### config.mk
export PLATFORM = ihp-sg13g2
export DESIGN_NAME = idma_stream_sched
export DESIGN_NICKNAME = d
export VERILOG_FILES = /design/src/rtl/idma_stream_sched.sv
export SDC_FILE = /design/constraint.sdc
export NUM_CORES = 1
export LEC_CHECK = 0
export ABC_AREA = 1
export BUFFER_PORTS_ARGS = -buffer_cell sg13g2_buf_2
export CAP_MARGIN = 20
export CORE_MARGIN = 25
export CORE_UTILIZATION = 60
export DETAILED_ROUTE_END_ITERATION = 10
export GPL_ROUTABILITY_DRIVEN = 0
export PLACE_DENSITY = 0.88
export REMOVE_ABC_BUFFERS = 1
export SLEW_MARGIN = 20
export SYNTH_ARGS = -nofsm -noshare
export SYNTH_HDL_FRONTEND = slang
export SYNTH_SLANG_ARGS = --single-unit
### constraint.sdc
create_clock -name clk_i -period 4.6 [get_ports clk_i]
set_input_delay 0.46 -clock clk_i [delete_from_list [all_inputs] [get_ports clk_i]]
set_output_delay 0.46 -clock clk_i [all_outputs]
set_load 0.02 [all_outputs]
### src/rtl/idma_stream_sched.sv
// Round-robin scheduler that forwards NumStreams iDMA request streams to one backend and tracks per-stream IDs.
// Define IDMA_STREAM_SCHED_PRIO_EN to give stream 0 strict priority; the other streams then share round-robin.
module idma_stream_sched #(
  parameter int unsigned  NumStreams     = 4,
  parameter int unsigned  IdCounterWidth = 32,
  parameter int unsigned  MaxOutstanding = 8,
  parameter type          dma_req_t      = logic,
  localparam int unsigned StreamWidth    = (NumStreams > 1) ? $clog2(NumStreams) : 1
) (
  input  logic                                      clk_i,
  input  logic                                      rst_ni,
  input  dma_req_t [NumStreams-1:0]                 req_i,
  input  logic [NumStreams-1:0]                     req_valid_i,
  output logic [NumStreams-1:0]                     req_ready_o,
  output dma_req_t                                  req_o,
  output logic                                      req_valid_o,
  input  logic                                      req_ready_i,
  output logic [StreamWidth-1:0]                    req_stream_o,
  output logic [IdCounterWidth-1:0]                 req_id_o,
  input  logic                                      cmpl_valid_i,
  input  logic [StreamWidth-1:0]                    cmpl_stream_i,
  output logic [NumStreams-1:0][IdCounterWidth-1:0] next_id_o,
  output logic [NumStreams-1:0][IdCounterWidth-1:0] done_id_o,
  output logic [NumStreams-1:0]                     busy_o,
  output logic                                      err_o
);

  localparam int unsigned CntWidth = $clog2(MaxOutstanding + 1);

  typedef logic [CntWidth-1:0]      cnt_t;
  typedef logic [StreamWidth:0]     idx_ext_t;
  typedef logic [IdCounterWidth-1:0] id_t;

  localparam idx_ext_t NumStreamsExt = idx_ext_t'(NumStreams);
  localparam cnt_t     MaxOut        = cnt_t'(MaxOutstanding);

  typedef enum logic {ARB_FREE, ARB_LOCKED} arb_state_e;

  arb_state_e                         arb_state_q;
  logic [StreamWidth-1:0]             lock_stream_q;
  logic [StreamWidth-1:0]             rr_ptr_q;
  cnt_t [NumStreams-1:0]              outst_q;
  cnt_t [NumStreams-1:0]              outst_d;
  logic [NumStreams-1:0][IdCounterWidth-1:0] next_id_q;
  logic [NumStreams-1:0][IdCounterWidth-1:0] done_id_q;
  logic [NumStreams-1:0]              busy_q;
  logic                               err_q;

  logic [NumStreams-1:0]              eligible;
  logic [NumStreams-1:0]              rr_cand;
  logic [NumStreams-1:0]              grant_hs;
  logic [NumStreams-1:0]              cmpl_ok;
  logic [StreamWidth-1:0]             arb_idx;
  logic [StreamWidth-1:0]             grant;
  logic [StreamWidth-1:0]             rr_next;
  logic                               arb_found;
  logic                               any_eligible;
  logic                               handshake;
  logic                               cmpl_err;

  // ID 0 is reserved, so the counter skips it when wrapping.
  function automatic id_t id_succ(input id_t id);
    return (&id) ? id_t'(1) : id + id_t'(1);
  endfunction

  always_comb begin
    eligible = '0;
    for (int s = 0; s < NumStreams; s++) begin
      eligible[s] = req_valid_i[s] && (outst_q[s] < MaxOut);
    end
  end

  assign any_eligible = |eligible;

  always_comb begin
    idx_ext_t cand;
    cand      = '0;
    rr_cand   = eligible;
`ifdef IDMA_STREAM_SCHED_PRIO_EN
    rr_cand[0] = 1'b0;
`endif
    arb_found = 1'b0;
    arb_idx   = '0;
    for (int i = 0; i < NumStreams; i++) begin
      cand = {1'b0, rr_ptr_q} + idx_ext_t'(i);
      if (cand >= NumStreamsExt) cand = cand - NumStreamsExt;
      if (!arb_found && rr_cand[cand[StreamWidth-1:0]]) begin
        arb_found = 1'b1;
        arb_idx   = cand[StreamWidth-1:0];
      end
    end
  end

  // A stalled grant is held so the backend sees a stable request until it accepts it.
  always_comb begin
    grant = arb_idx;
`ifdef IDMA_STREAM_SCHED_PRIO_EN
    if (eligible[0]) grant = '0;
`endif
    if (arb_state_q == ARB_LOCKED && eligible[lock_stream_q]) grant = lock_stream_q;
  end

  always_comb begin
    idx_ext_t rr_ext;
    rr_ext = {1'b0, grant} + idx_ext_t'(1);
    if (rr_ext >= NumStreamsExt) rr_ext = '0;
    rr_next = rr_ext[StreamWidth-1:0];
  end

  assign req_valid_o  = rst_ni && any_eligible;
  assign handshake    = req_valid_o && req_ready_i;
  assign req_o        = req_i[grant];
  assign req_stream_o = grant;
  assign req_id_o     = next_id_q[grant];

  always_comb begin
    req_ready_o = '0;
    grant_hs    = '0;
    if (req_valid_o) req_ready_o[grant] = req_ready_i;
    if (handshake) grant_hs[grant] = 1'b1;
  end

  // Completions on idle or nonexistent streams are rejected and reported instead of corrupting counts.
  always_comb begin
    cmpl_ok = '0;
    outst_d = outst_q;
    for (int s = 0; s < NumStreams; s++) begin
      cmpl_ok[s] = cmpl_valid_i && (cmpl_stream_i == StreamWidth'(s)) && (outst_q[s] != '0);
      if (grant_hs[s] && !cmpl_ok[s]) begin
        outst_d[s] = outst_q[s] + cnt_t'(1);
      end else if (!grant_hs[s] && cmpl_ok[s]) begin
        outst_d[s] = outst_q[s] - cnt_t'(1);
      end
    end
  end

  assign cmpl_err = cmpl_valid_i && !(|cmpl_ok);

  always_ff @(posedge clk_i or negedge rst_ni) begin
    if (!rst_ni) begin
      arb_state_q   <= ARB_FREE;
      lock_stream_q <= '0;
      rr_ptr_q      <= '0;
      outst_q       <= '0;
      busy_q        <= '0;
      err_q         <= 1'b0;
      done_id_q     <= '0;
      for (int s = 0; s < NumStreams; s++) begin
        next_id_q[s] <= id_t'(1);
      end
    end else begin
      arb_state_q <= (req_valid_o && !req_ready_i) ? ARB_LOCKED : ARB_FREE;
      if (req_valid_o) lock_stream_q <= grant;
      if (handshake) begin
`ifdef IDMA_STREAM_SCHED_PRIO_EN
        if (grant != '0) rr_ptr_q <= rr_next;
`else
        rr_ptr_q <= rr_next;
`endif
      end
      outst_q <= outst_d;
      err_q   <= cmpl_err;
      for (int s = 0; s < NumStreams; s++) begin
        busy_q[s] <= (outst_d[s] != '0);
        if (grant_hs[s]) next_id_q[s] <= id_succ(next_id_q[s]);
        if (cmpl_ok[s]) done_id_q[s] <= id_succ(done_id_q[s]);
      end
    end
  end

  assign next_id_o = next_id_q;
  assign done_id_o = done_id_q;
  assign busy_o    = busy_q;
  assign err_o     = err_q;

endmodule

### ihp-sg13g2_excerpts/config.mk
# Excerpt of ihp-sg13g2/config.mk
# The design's config.mk overrides what is set with ?=.
export DONT_USE_CELLS += \
sg13g2_lgcp_1 \
sg13g2_sighold \
sg13g2_slgcp_1 \
sg13g2_dfrbp_2
export CORE_MARGIN ?= 17.5
export PLACE_DENSITY ?= 0.65
export MIN_ROUTING_LAYER    ?= Metal2
export MAX_ROUTING_LAYER    ?= Metal5
### ihp-sg13g2_excerpts/tech.lef
# Excerpt of ihp-sg13g2/lef/sg13g2_tech.lef
LAYER Metal2
  TYPE ROUTING ;
  DIRECTION VERTICAL ;
  PITCH 0.48 ;
  WIDTH 0.20 ;
END Metal2
LAYER Metal3
  TYPE ROUTING ;
  DIRECTION HORIZONTAL ;
  PITCH 0.42 ;
  WIDTH 0.20 ;
END Metal3
LAYER Metal4
  TYPE ROUTING ;
  DIRECTION VERTICAL ;
  PITCH 0.48 ;
  WIDTH 0.20 ;
END Metal4
LAYER Metal5
  TYPE ROUTING ;
  DIRECTION HORIZONTAL ;
  PITCH 0.42 ;
  WIDTH 0.20 ;
END Metal5
# Excerpt of ihp-sg13g2/lef/sg13g2_stdcell.lef
SITE CoreSite
  CLASS CORE ;
  SIZE 0.48 BY 3.78 ;
END CoreSite
### ihp-sg13g2_excerpts/setRC.tcl
# Excerpt of ihp-sg13g2/setRC.tcl
# Resistance in kohm and capacitance in pF, per um of wire. Final timing uses extracted values instead.
set_layer_rc -layer Metal2 -resistance 2.53519E-03 -capacitance 1.69121E-04
set_layer_rc -layer Metal3 -resistance 1.54329E-03 -capacitance 1.82832E-04
set_layer_rc -layer Metal4 -resistance 6.31424E-04 -capacitance 1.66454E-04
set_layer_rc -layer Metal5 -resistance 6.84051E-04 -capacitance 8.57431E-05
set_wire_rc -signal -resistance 2.07259E-03 -capacitance 1.73072E-04
set_wire_rc -clock -resistance 2.48603E-03 -capacitance 1.44812E-04
### ihp-sg13g2_excerpts/cells.lib
/* An excerpt, not the whole library; the values are those that the flow read. Cells: for some kinds
   of gate, the type with the most instances after synthesis of run 1. Some cells of the worst setup
   path after synthesis of run 1 are included. Delay tables are given for some arcs of that path,
   cut to the rows and columns near its slews and loads. Where several tables fit an arc's edges,
   the slowest sets its delay; tables that set no delay on this path are left out. Everything else
   is left out. */
/* ihp-sg13g2/lib/sg13g2_stdcell_typ_1p20V_25C.lib */
library (sg13g2_stdcell_typ_1p20V_25C) {
  delay_model : table_lookup;
  capacitive_load_unit (1,pf);
  leakage_power_unit : "1pW";
  time_unit : "1ns";
  voltage_unit : "1V";
  nom_temperature : 25;
  nom_voltage : 1.2;
  operating_conditions (sg13g2_stdcell_typ_1p20V_25C) {
    process : 1;
    temperature : 25;
    voltage : 1.2;
  }
  lu_table_template (TIMING_DELAY_7x7ds1) {
    variable_1 : input_net_transition;
    variable_2 : total_output_net_capacitance;
  }
  cell (sg13g2_a21oi_1) {
    area : 9.072;
    pin (Y) {
      direction : "output";
      function : "!((A1*A2)+B1)";
      max_capacitance : 0.3;
      timing () {
        related_pin : "B1";
        timing_sense : negative_unate;
        timing_type : combinational;
        when : "(A1 * !A2)";
        cell_rise (TIMING_DELAY_7x7ds1) {
          index_1 ("0.0186, 0.0966, 0.174");
          index_2 ("0.001, 0.0234");
          values ( \
            "0.0442518, 0.177882", \
            "0.0714742, 0.213119", \
            "0.0880628, 0.246723" \
          );
        }
      }
    }
    pin (A1) {
      direction : "input";
      capacitance : 0.00301392;
    }
    pin (A2) {
      direction : "input";
      capacitance : 0.00304949;
    }
    pin (B1) {
      direction : "input";
      capacitance : 0.00287829;
    }
  }
  cell (sg13g2_buf_8) {
    area : 23.5872;
    pin (X) {
      direction : "output";
      function : "A";
      max_capacitance : 2.4;
      timing () {
        related_pin : "A";
        timing_sense : positive_unate;
        timing_type : combinational;
        cell_rise (TIMING_DELAY_7x7ds1) {
          index_1 ("0.0966, 0.174");
          index_2 ("0.001, 0.1872");
          values ( \
            "0.0936785, 0.167695", \
            "0.118276, 0.194256" \
          );
        }
      }
    }
    pin (A) {
      direction : "input";
      capacitance : 0.00856578;
    }
  }
  cell (sg13g2_dfrbpq_1) {
    area : 48.9888;
    cell_leakage_power : 510.516;
    pin (Q) {
      direction : "output";
      function : "IQ";
      max_capacitance : 0.3;
    }
    pin (CLK) {
      direction : "input";
      capacitance : 0.00276968;
    }
    pin (D) {
      direction : "input";
      capacitance : 0.00141962;
    }
    pin (RESET_B) {
      direction : "input";
      capacitance : 0.00508666;
    }
    ff (IQ,IQN) {
      clear : "RESET_B'";
      clocked_on : "CLK";
      next_state : "D";
    }
  }
  cell (sg13g2_inv_1) {
    area : 5.4432;
    pin (Y) {
      direction : "output";
      function : "!(A)";
      max_capacitance : 0.3;
      timing () {
        related_pin : "A";
        timing_sense : negative_unate;
        timing_type : combinational;
        cell_rise (TIMING_DELAY_7x7ds1) {
          index_1 ("0.0186, 0.0966");
          index_2 ("0.001, 0.0234, 0.039");
          values ( \
            "0.0205647, 0.0848969, 0.128137", \
            "0.0398334, 0.127379, 0.172342" \
          );
        }
      }
    }
    pin (A) {
      direction : "input";
      capacitance : 0.00286745;
    }
  }
  cell (sg13g2_nand2_1) {
    area : 7.2576;
    cell_leakage_power : 81.2456;
    pin (Y) {
      direction : "output";
      function : "!(A*B)";
      max_capacitance : 0.3;
      timing () {
        related_pin : "A";
        timing_sense : negative_unate;
        timing_type : combinational;
        cell_fall (TIMING_DELAY_7x7ds1) {
          index_1 ("0.0186, 0.0966, 0.174");
          index_2 ("0.001, 0.0234");
          values ( \
            "0.0301493, 0.124142", \
            "0.0529312, 0.165599", \
            "0.0657727, 0.201198" \
          );
        }
      }
    }
    pin (A) {
      direction : "input";
      capacitance : 0.00288593;
    }
    pin (B) {
      direction : "input";
      capacitance : 0.00297812;
    }
  }
  cell (sg13g2_nand2_2) {
    area : 10.8864;
    pin (Y) {
      direction : "output";
      function : "!(A*B)";
      max_capacitance : 0.6;
      timing () {
        related_pin : "A";
        timing_sense : negative_unate;
        timing_type : combinational;
        cell_fall (TIMING_DELAY_7x7ds1) {
          index_1 ("0.0186, 0.0966, 0.174, 0.3294");
          index_2 ("0.001, 0.0468");
          values ( \
            "0.027759, 0.128487", \
            "0.0486642, 0.169885", \
            "0.0604594, 0.205843", \
            "0.0763355, 0.262417" \
          );
        }
      }
    }
    pin (A) {
      direction : "input";
      capacitance : 0.00559162;
    }
    pin (B) {
      direction : "input";
      capacitance : 0.00571313;
    }
  }
  cell (sg13g2_nor2_2) {
    area : 10.8864;
    pin (Y) {
      direction : "output";
      function : "!(A+B)";
      max_capacitance : 0.3;
      timing () {
        related_pin : "B";
        timing_sense : negative_unate;
        timing_type : combinational;
        cell_rise (TIMING_DELAY_7x7ds1) {
          index_1 ("0.0186, 0.0966");
          index_2 ("0.001, 0.0234");
          values ( \
            "0.0310609, 0.0993172", \
            "0.0515849, 0.133242" \
          );
        }
      }
    }
    pin (A) {
      direction : "input";
      capacitance : 0.00580332;
    }
    pin (B) {
      direction : "input";
      capacitance : 0.00560432;
    }
  }
  cell (sg13g2_xnor2_1) {
    area : 14.5152;
    cell_leakage_power : 194.767;
    pin (Y) {
      direction : "output";
      function : "!(A^B)";
      max_capacitance : 0.3;
      timing () {
        related_pin : "B";
        timing_sense : positive_unate;
        timing_type : combinational;
        when : "A";
        cell_fall (TIMING_DELAY_7x7ds1) {
          index_1 ("0.0186, 0.0966");
          index_2 ("0.001, 0.0234");
          values ( \
            "0.0719399, 0.16319", \
            "0.103958, 0.197621" \
          );
        }
      }
    }
    pin (A) {
      direction : "input";
      capacitance : 0.00562179;
    }
    pin (B) {
      direction : "input";
      capacitance : 0.00508831;
    }
  }
}
Use of the excerpt's cells after synthesis of run 1
{"lib_cell": "dfrbpq_1", "n": 282, "total_area_um2": 13814.8}
{"lib_cell": "nand2_1", "n": 222, "total_area_um2": 1611.2}
{"lib_cell": "xnor2_1", "n": 150, "total_area_um2": 2177.3}
{"lib_cell": "inv_1", "n": 148, "total_area_um2": 805.6}
{"lib_cell": "a21oi_1", "n": 45, "total_area_um2": 408.2}
{"lib_cell": "nor2_2", "n": 10, "total_area_um2": 108.9}
{"lib_cell": "nand2_2", "n": 8, "total_area_um2": 87.1}
{"lib_cell": "buf_8", "n": 2, "total_area_um2": 47.2}
{"lib_cell": "other types (26)", "n": 604, "total_area_um2": 6034.0}
{"lib_cell": "total", "n": 1471, "total_area_um2": 25094.3}

Slew, load and delay along the worst setup path after synthesis of run 1
OpenSTA, ideal clock, no wires.
{"block": "synth_launch", "path_kind": "input port to flip-flop", "input_arrival_ns": 0.4600}
{"lib_cell": "inv_1", "pins": "A->Y", "edges": "fall->rise", "input_transition_ns": 0.0000, "output_load_pF": 0.0059, "cell_delay_ns": 0.0289, "out_arrival_ns": 0.4889}
{"lib_cell": "nand3_1", "pins": "A->Y", "edges": "rise->fall", "input_transition_ns": 0.0284, "output_load_pF": 0.0056, "cell_delay_ns": 0.0756, "out_arrival_ns": 0.5645}
{"lib_cell": "a21oi_1", "pins": "B1->Y", "edges": "fall->rise", "input_transition_ns": 0.0720, "output_load_pF": 0.0087, "cell_delay_ns": 0.1108, "out_arrival_ns": 0.6752}
{"lib_cell": "buf_8", "pins": "A->X", "edges": "rise->rise", "input_transition_ns": 0.1049, "output_load_pF": 0.0351, "cell_delay_ns": 0.1099, "out_arrival_ns": 0.7852}
{"lib_cell": "nand3_1", "pins": "A->Y", "edges": "rise->fall", "input_transition_ns": 0.0345, "output_load_pF": 0.0128, "cell_delay_ns": 0.1223, "out_arrival_ns": 0.9074}
{"lib_cell": "nor2b_2", "pins": "A->Y", "edges": "fall->rise", "input_transition_ns": 0.1388, "output_load_pF": 0.0081, "cell_delay_ns": 0.0825, "out_arrival_ns": 0.9899}
{"lib_cell": "nand2_1", "pins": "A->Y", "edges": "rise->fall", "input_transition_ns": 0.0712, "output_load_pF": 0.0079, "cell_delay_ns": 0.0784, "out_arrival_ns": 1.0683}
{"lib_cell": "nor2_1", "pins": "B->Y", "edges": "fall->rise", "input_transition_ns": 0.0692, "output_load_pF": 0.0109, "cell_delay_ns": 0.1124, "out_arrival_ns": 1.1807}
{"lib_cell": "nand2_2", "pins": "A->Y", "edges": "rise->fall", "input_transition_ns": 0.1135, "output_load_pF": 0.0106, "cell_delay_ns": 0.0777, "out_arrival_ns": 1.2584}
{"lib_cell": "nor2b_2", "pins": "A->Y", "edges": "fall->rise", "input_transition_ns": 0.0592, "output_load_pF": 0.0080, "cell_delay_ns": 0.0635, "out_arrival_ns": 1.3220}
{"lib_cell": "nand2_1", "pins": "A->Y", "edges": "rise->fall", "input_transition_ns": 0.0580, "output_load_pF": 0.0105, "cell_delay_ns": 0.0856, "out_arrival_ns": 1.4076}
{"lib_cell": "nor2_2", "pins": "B->Y", "edges": "fall->rise", "input_transition_ns": 0.0812, "output_load_pF": 0.0109, "cell_delay_ns": 0.0825, "out_arrival_ns": 1.4900}
{"lib_cell": "nand2_2", "pins": "A->Y", "edges": "rise->fall", "input_transition_ns": 0.0722, "output_load_pF": 0.0106, "cell_delay_ns": 0.0661, "out_arrival_ns": 1.5562}
{"lib_cell": "nor2b_2", "pins": "A->Y", "edges": "fall->rise", "input_transition_ns": 0.0590, "output_load_pF": 0.0081, "cell_delay_ns": 0.0638, "out_arrival_ns": 1.6200}
{"lib_cell": "nand2_1", "pins": "A->Y", "edges": "rise->fall", "input_transition_ns": 0.0584, "output_load_pF": 0.0105, "cell_delay_ns": 0.0858, "out_arrival_ns": 1.7058}
{"lib_cell": "nor2_2", "pins": "B->Y", "edges": "fall->rise", "input_transition_ns": 0.0844, "output_load_pF": 0.0140, "cell_delay_ns": 0.0947, "out_arrival_ns": 1.8005}
{"lib_cell": "nand3_1", "pins": "A->Y", "edges": "rise->fall", "input_transition_ns": 0.0843, "output_load_pF": 0.0128, "cell_delay_ns": 0.1424, "out_arrival_ns": 1.9429}
{"lib_cell": "nor2b_2", "pins": "A->Y", "edges": "fall->rise", "input_transition_ns": 0.1376, "output_load_pF": 0.0109, "cell_delay_ns": 0.0921, "out_arrival_ns": 2.0350}
{"lib_cell": "nand2_2", "pins": "A->Y", "edges": "rise->fall", "input_transition_ns": 0.0812, "output_load_pF": 0.0079, "cell_delay_ns": 0.0622, "out_arrival_ns": 2.0972}
{"lib_cell": "nor2_1", "pins": "B->Y", "edges": "fall->rise", "input_transition_ns": 0.0517, "output_load_pF": 0.0080, "cell_delay_ns": 0.0884, "out_arrival_ns": 2.1856}
{"lib_cell": "nand2_1", "pins": "A->Y", "edges": "rise->fall", "input_transition_ns": 0.0890, "output_load_pF": 0.0051, "cell_delay_ns": 0.0708, "out_arrival_ns": 2.2565}
{"lib_cell": "xnor2_1", "pins": "B->Y", "edges": "fall->fall", "input_transition_ns": 0.0534, "output_load_pF": 0.0014, "cell_delay_ns": 0.0880, "out_arrival_ns": 2.3444}
{"block": "synth_capture", "arrival_time_ns": 2.3444, "required_time_ns": 4.4747, "setup_slack_ns": 2.1303}

==> results.cfg, run 1 <==
[synthesis]
postSynthCellCount = 1471
yosys-top-cells-area = dfrbpq_1 (55%), xnor2_1 (8.7%), nand2_1 (6.4%)
synth_seq_cells = 282
ys.flop_type = dfrbpq_1
yosysTopAreaCell = dfrbpq_1
synth_area_um2 = 25100
synth_cell_types = 34
synth_top_area_share_pct = 55.1
avgSynthCellArea_um2 = 17.1
synth.most_common_cell = dfrbpq_1
yosysWarnings = 1
synth_commonest_cells = dfrbpq_1 (282), nand2_1 (222), xnor2_1 (150)
synth-seq-area-share_pct = 55.1

[layout]
area_growth_pct = 20.6
fillers = 1685
final_layout_size_suffix_gt1_share_pct = 22.1
layout.nets = 1888
diodes = 0

[global_route]
grt_pass1_wl_um = 88800
grt_util_metal3_pct = 18.1
busiest_layer = Metal2
grt_use_metal4_pct = 0.366
grt_max_degree = 9
track_usage_pct = 11.9
overflow = 0
antenna_found_initial = 0
use_metal2_pct = 30.2
grt_pass1_vias = 11700

[worst_setup_path]
arrival_ns = 2.70
slowest_delay_ns = 0.25
cp_slowest_cell = dfrbpq_1
cp-start-kind = register
path_max_fanout = 8
path_cells = inv_2 -> nand3_1 -> o21ai_1 -> nand2_1 -> nand2_1 -> nor3_2 -> nand2_1 -> nand3_1 -> nand2_1 -> o21ai_1 -> nand2_2 -> inv_1 -> buf_1 -> buf_1 -> buf_1 -> buf_1 -> a22oi_1 -> nand2_1 -> buf_2
worstSetupPathType = reg -> out
cp.required_ns = 4.14
cp-end-kind = primary output
crit_top_cell = nand2_1

[route]
vias = 12000
dr.pass1.iters = 5
routed_wl_um = 59900
drtAntennaViolNets = 0
drc = 0
drtIter0Drc = 993
vias_per_cell = 6.37
wl_per_cell_um = 31.9

[pwr]
vdd.ir_drop.worst_mv = 8.10
power_mw = 8.22
leakagePower_nw = 892
power_density_nw_per_um2 = 272

[cts]
cts_buffer_depth = 3
cts_hold_buf = 0
cts_root_buf = buf_8
cts.sinks = 282
cts_buffers = 45
insertion_delay_ns = 0.30
cts_tree = built
cts_setup_buffers = 0
h-tree-depth = 3
cts_resized = 0
clkSlewWorstSetupHoldPaths_ns = 0.03

[flow_run]
drv_cap = 0

[sta]
slew_violations = 0
finalHoldViolCount = 0
fin_skew_ns = 0.00706
setup_tns_ns = 0
rsz0062_at_grt = false
final-setup-viol-count = 0
slew_headroom_pct = 86.2
period_share_pct = 68.6
fin_crit_ns = 3.16
drv_fanout = 0
tightest_slew_ns = 0.346
max_freq_mhz = 317

[hold_path]
min_path_type = reg -> reg

[floorplan]
io-pin-count = 315
num_rows = 53
fp.dieArea_um2 = 64800
tap_cells = 0
core_um2 = 40900
start_util_pct = 61.4
die_width_um = 255
dieHeight_um = 255

[place]
dp_hpwl_um = 47600
port_buffers = 314

[outcome]
outcome = finished clean
-- final timing paths --
kind | startpoint | depth (start not counted) | end | slack [ns]
max | rr_ptr_q[0] | 19 | req_id_o[18] | 1.44
min | done_id_o[24] | 1 | done_id_o[24] | 0.28
max reg2reg | rr_ptr_q[0] | 19 | next_id_o[117] | 1.76
min reg2reg | done_id_o[24] | 1 | done_id_o[24] | 0.28
max in group asynchronous | rst_ni | 6 | next_id_o[83] | 2.88
min in group asynchronous | rst_ni | 1 | done_id_o[56] | 0.42
-- placed cells by master, fill, tap and decap left out, types with 10 or more instances in the layout --
master and instances:
buf_2 314, dfrbpq_1 282, nand2_1 222, xnor2_1 150
inv_1 148, nor2_1 87, buf_1 77, nand3_1 76
xor2_1 66, a22oi_1 66, o21ai_1 55, nor2b_1 51
a21oi_1 45, buf_16 41, nor3_1 40, nand4_1 37
nor4_1 20, nand2b_1 15, and2_1 11, nor2b_2 11
nor2_2 10
-- layout make-up --
type / count / area, µm² / share of cell area, %
inverter: 156 / 878 / 2.90
clock buffer: 50 / 2070 / 6.84
timing repair buffer: 391 / 3410 / 11.3
sequential: 282 / 13800 / 45.6
multi-input combinational: 998 / 10100 / 33.4
-- report_power, final --
group	total [mW]	internal (mW)	switching, mW
combinational	2.23	0.722	1.50
sequential	3.84	3.65	0.188
clock	2.16	1.43	0.725
total	8.22	5.80	2.42
-- critical path: cells and delay by family (launching register included) --
family | cells | cell delay [ns]
AO/OA/AOI/OAI | 3 | 0.34
buffers and inverters | 7 | 1.08
flip-flops | 1 | 0.25
AND/OR/NAND/NOR | 9 | 0.74
-- metrics by stage --
step                      area (µm²)  utilization, %  setup WS, ns  hold WS, ns  cells
final                          30300            74.1          1.44        0.284   1877
after global routing           30300            74.1          1.13        0.280   1877
after CTS                      30300            74.1          1.45        0.287   1877
after detailed placement       28200            69.0          1.53        0.279   1827
after global placement         28200            69.0          1.69        0.275   1827
after floorplan                24800               -          1.27        0.293   1436
-- flip-flops by register name, indices dropped and copies added, names as in the netlist --
register / flops
lock_stream_q: 2
outst_q: 16
err_o: 1
arb_state_q: 1
busy_o: 4
done_id_o: 128
rr_ptr_q: 2
next_id_o: 128
-- cell families (layout without fill, tap and decap cells) --
| group | count (synthesis) | in the layout | share of synthesized area (%) |
|---|---|---|---|
| AO/OA/AOI/OAI | 170 | 170 | 6.68 |
| flip-flops | 282 | 282 | 55.1 |
| AND/OR/NAND/NOR | 611 | 611 | 21.0 |
| XOR/XNOR | 216 | 216 | 12.5 |
| multiplexers | 1 | 1 | 0.0723 |
| buffers and inverters | 191 | 597 | 4.69 |
-- layer usage --
metal	part of all wire [%]	routed length [µm]
Metal2	51	30800
Metal3	44	26200
Metal4	4.8	2900
Metal5	0.055	33
No activity file was read; power rests on OpenSTA's default activity.
==> run 2, diff against run 1 <==
--- a/config.mk
+++ b/config.mk
@@ -9,10 +9,10 @@
 export BUFFER_PORTS_ARGS = -buffer_cell sg13g2_buf_2
 export CAP_MARGIN = 20
 export CORE_MARGIN = 25
-export CORE_UTILIZATION = 60
+export CORE_UTILIZATION = 50
 export DETAILED_ROUTE_END_ITERATION = 10
 export GPL_ROUTABILITY_DRIVEN = 0
-export PLACE_DENSITY = 0.88
+export PLACE_DENSITY = 0.78
 export REMOVE_ABC_BUFFERS = 1
 export SLEW_MARGIN = 20
 export SYNTH_ARGS = -nofsm -noshare
==> constraint.sdc (replaced) <==
create_clock -name clk_i -period 2.6 [get_ports clk_i]
set_input_delay 0.26 -clock clk_i [delete_from_list [all_inputs] [get_ports clk_i]]
set_output_delay 0.26 -clock clk_i [all_outputs]
set_load 0.02 [all_outputs]
==> run 2 against run 1 <==
Net effect:
- non-clock buffer count increased by 46
- clock skew increased by 0.0019 ns
- highest routed layer is now Metal4
- register-to-register slack got worse by 1.6 ns
- critical path type unchanged
- die area increased by 16%
- sequential power increased by 77%
- via count decreased by 1.6%
- largest cell class unchanged
- combinational power increased by 95%
- first-iteration DRC count decreased by 16%
==> results.cfg, run 2 (synthesis gave the netlist of run 1 again) <==
[outcome]
outcome = finished clean

[route]
vias_per_cell = 6.12
wl_metal2_um = 30500
routed_wl_um = 59600
wl_per_cell_um = 31.0
drtIter0Drc = 839
drtAntennaViolNets = 0
vias = 11800
dr.pass1.iters = 5
route.metal3.wl_um = 26400
dr_wl_metal4_um = 2710
drc = 0

[layout]
layoutNonFillerInstCount = 1923
seqCellArea_um2 = 13800
layout_commonest_cell = buf_2
layout.nets = 1934
diodes = 0
area_growth_pct = 22.7
mostFrequentLayoutCells = buf_2 (331), dfrbpq_1 (281), nand2_1 (215)
fillers = 2401
multi_input_area_um2 = 10200
finalInstanceArea_um2 = 30800
post-route-util_pct = 62.9
final_layout_size_suffix_gt1_share_pct = 23.9

[pwr]
power_density_nw_per_um2 = 484
vdd.ir_drop.worst_mv = 8.10
leakagePower_nw = 1350

[global_route]
grt_util_metal3_pct = 15.9
grt_use_metal4_pct = 0.411
overflow = 0
track_usage_pct = 10.0
busiest_layer = Metal2
grt_pass1_wl_um = 87800
antenna_found_initial = 0
grt_max_degree = 9
use_metal2_pct = 24.6
grt_pass1_vias = 11700

[cts]
h-tree-depth = 3
cts_buffers = 45
cts_root_buf = buf_8
cts_hold_buf = 0
cts_tree = built
cts_buffer_depth = 3
insertion_delay_ns = 0.30
clkSlewWorstSetupHoldPaths_ns = 0.02
cts.sinks = 282

[place]
port_buffers = 314
dp_worst_setup_slack_ns = 0.0849
place_area_um2 = 28400
dp.cells = 1845
dp_hpwl_um = 48200

[worst_setup_path]
path_max_fanout = 8
r2r_cells = 20
reg2reg_from = outst_q[11]
worstSetupStartpoint = outst_q[7]
cp.required_ns = 2.34
cp-start-kind = register
worstSetupPathType = reg -> out
r2r-end = next_id_o[51]
arrival_ns = 2.20
cp-end-kind = primary output
reg2reg_slack_ns = 0.19
crit_end = req_id_o[12]

[floorplan]
start_util_pct = 51.3
core_um2 = 48900
tap_cells = 0
dieHeight_um = 274
num_rows = 58
die_width_um = 274
fp.dieArea_um2 = 75100
io-pin-count = 315

[sta]
fin_skew_ns = 0.00892
slew_headroom_pct = 85.8
setup_ws_ns = 0.142
fin_crit_ns = 2.46
slew_violations = 0
period_share_pct = 94.5
setup_tns_ns = 0
finalHoldViolCount = 0
rsz0062_at_grt = true
final-setup-viol-count = 0
max_freq_mhz = 407
tightest_slew_ns = 0.357
drv_fanout = 0

[hold_path]
min_path_type = in -> reg

[flow_run]
drv_cap = 0
==> run 2: cell types whose count changed in the layout (fill, tap and decap cells not counted), sizes merged <==
cell,before,now
buf,441,487
==> run 2: worst min path at each step <==
stage                           endpoint  slack (ns)            from  depth (start not counted)
after floorplan               outst_q[0]        0.29      outst_q[0]                          1
after global placement     done_id_o[24]        0.28   done_id_o[24]                          1
after detailed placement  done_id_o[114]        0.28  done_id_o[114]                          1
after CTS                    arb_state_q        0.06     req_ready_i                          2
after global routing         arb_state_q        0.05     req_ready_i                          2
final                        arb_state_q        0.08     req_ready_i                          2
==> run 2: critical path: stages, from the launching register on <==
cell and delay [ns]:
dfrbpq_1 0.18, inv_2 0.06, nand2_2 0.07, inv_1 0.05, nand2_1 0.05, o21ai_1 0.06
buf_1 0.10, o21ai_1 0.07, nor2_1 0.11, nand2_1 0.07, nand3_1 0.05, nand2_1 0.05
o21ai_1 0.15, nand2_2 0.15, inv_2 0.08, buf_8 0.09, buf_4 0.13, buf_2 0.14
a22oi_1 0.08, nand2_1 0.06, buf_2 0.11
==> run 2: metrics by stage <==
stage	hold WS, ns	total power [mW]
floorplan	0.293	8.91
global placement	0.277	10.8
detailed placement	0.282	10.9
CTS	0.0584	14.7
global route	0.0463	15.5
finish	0.0839	14.9
==> run 2: repair_timing <==
item                                    4_1_cts  5_1_grt
endpoints found under the setup margin       30       64
resized for setup                             8       31
setup buffers                                 0       28
pin swaps                                     0       14
==> run 2: routing by layer <==
metal	vias to the layer above	part of all wire, %
Metal5	-	0
Metal4	0	4.5
Metal3	388	44
Metal2	5420	51
Metal1	5965	-
==> run 2: power by group <==
| group | internal [mW] | total (mW) | switching [mW] |
|---|---|---|---|
| registers | 6.46 | 6.78 | 0.326 |
| logic | 1.54 | 4.35 | 2.81 |
| clock network | 2.54 | 3.79 | 1.26 |
==> run 2: final cells by class <==
| class | count | share of cell area (%) |
|---|---|---|
| multi-input combinational | 998 | 33.0 |
| clock buffer | 50 | 6.73 |
| sequential | 282 | 44.9 |
| timing repair buffer | 437 | 12.5 |
| inverter | 156 | 2.87 |
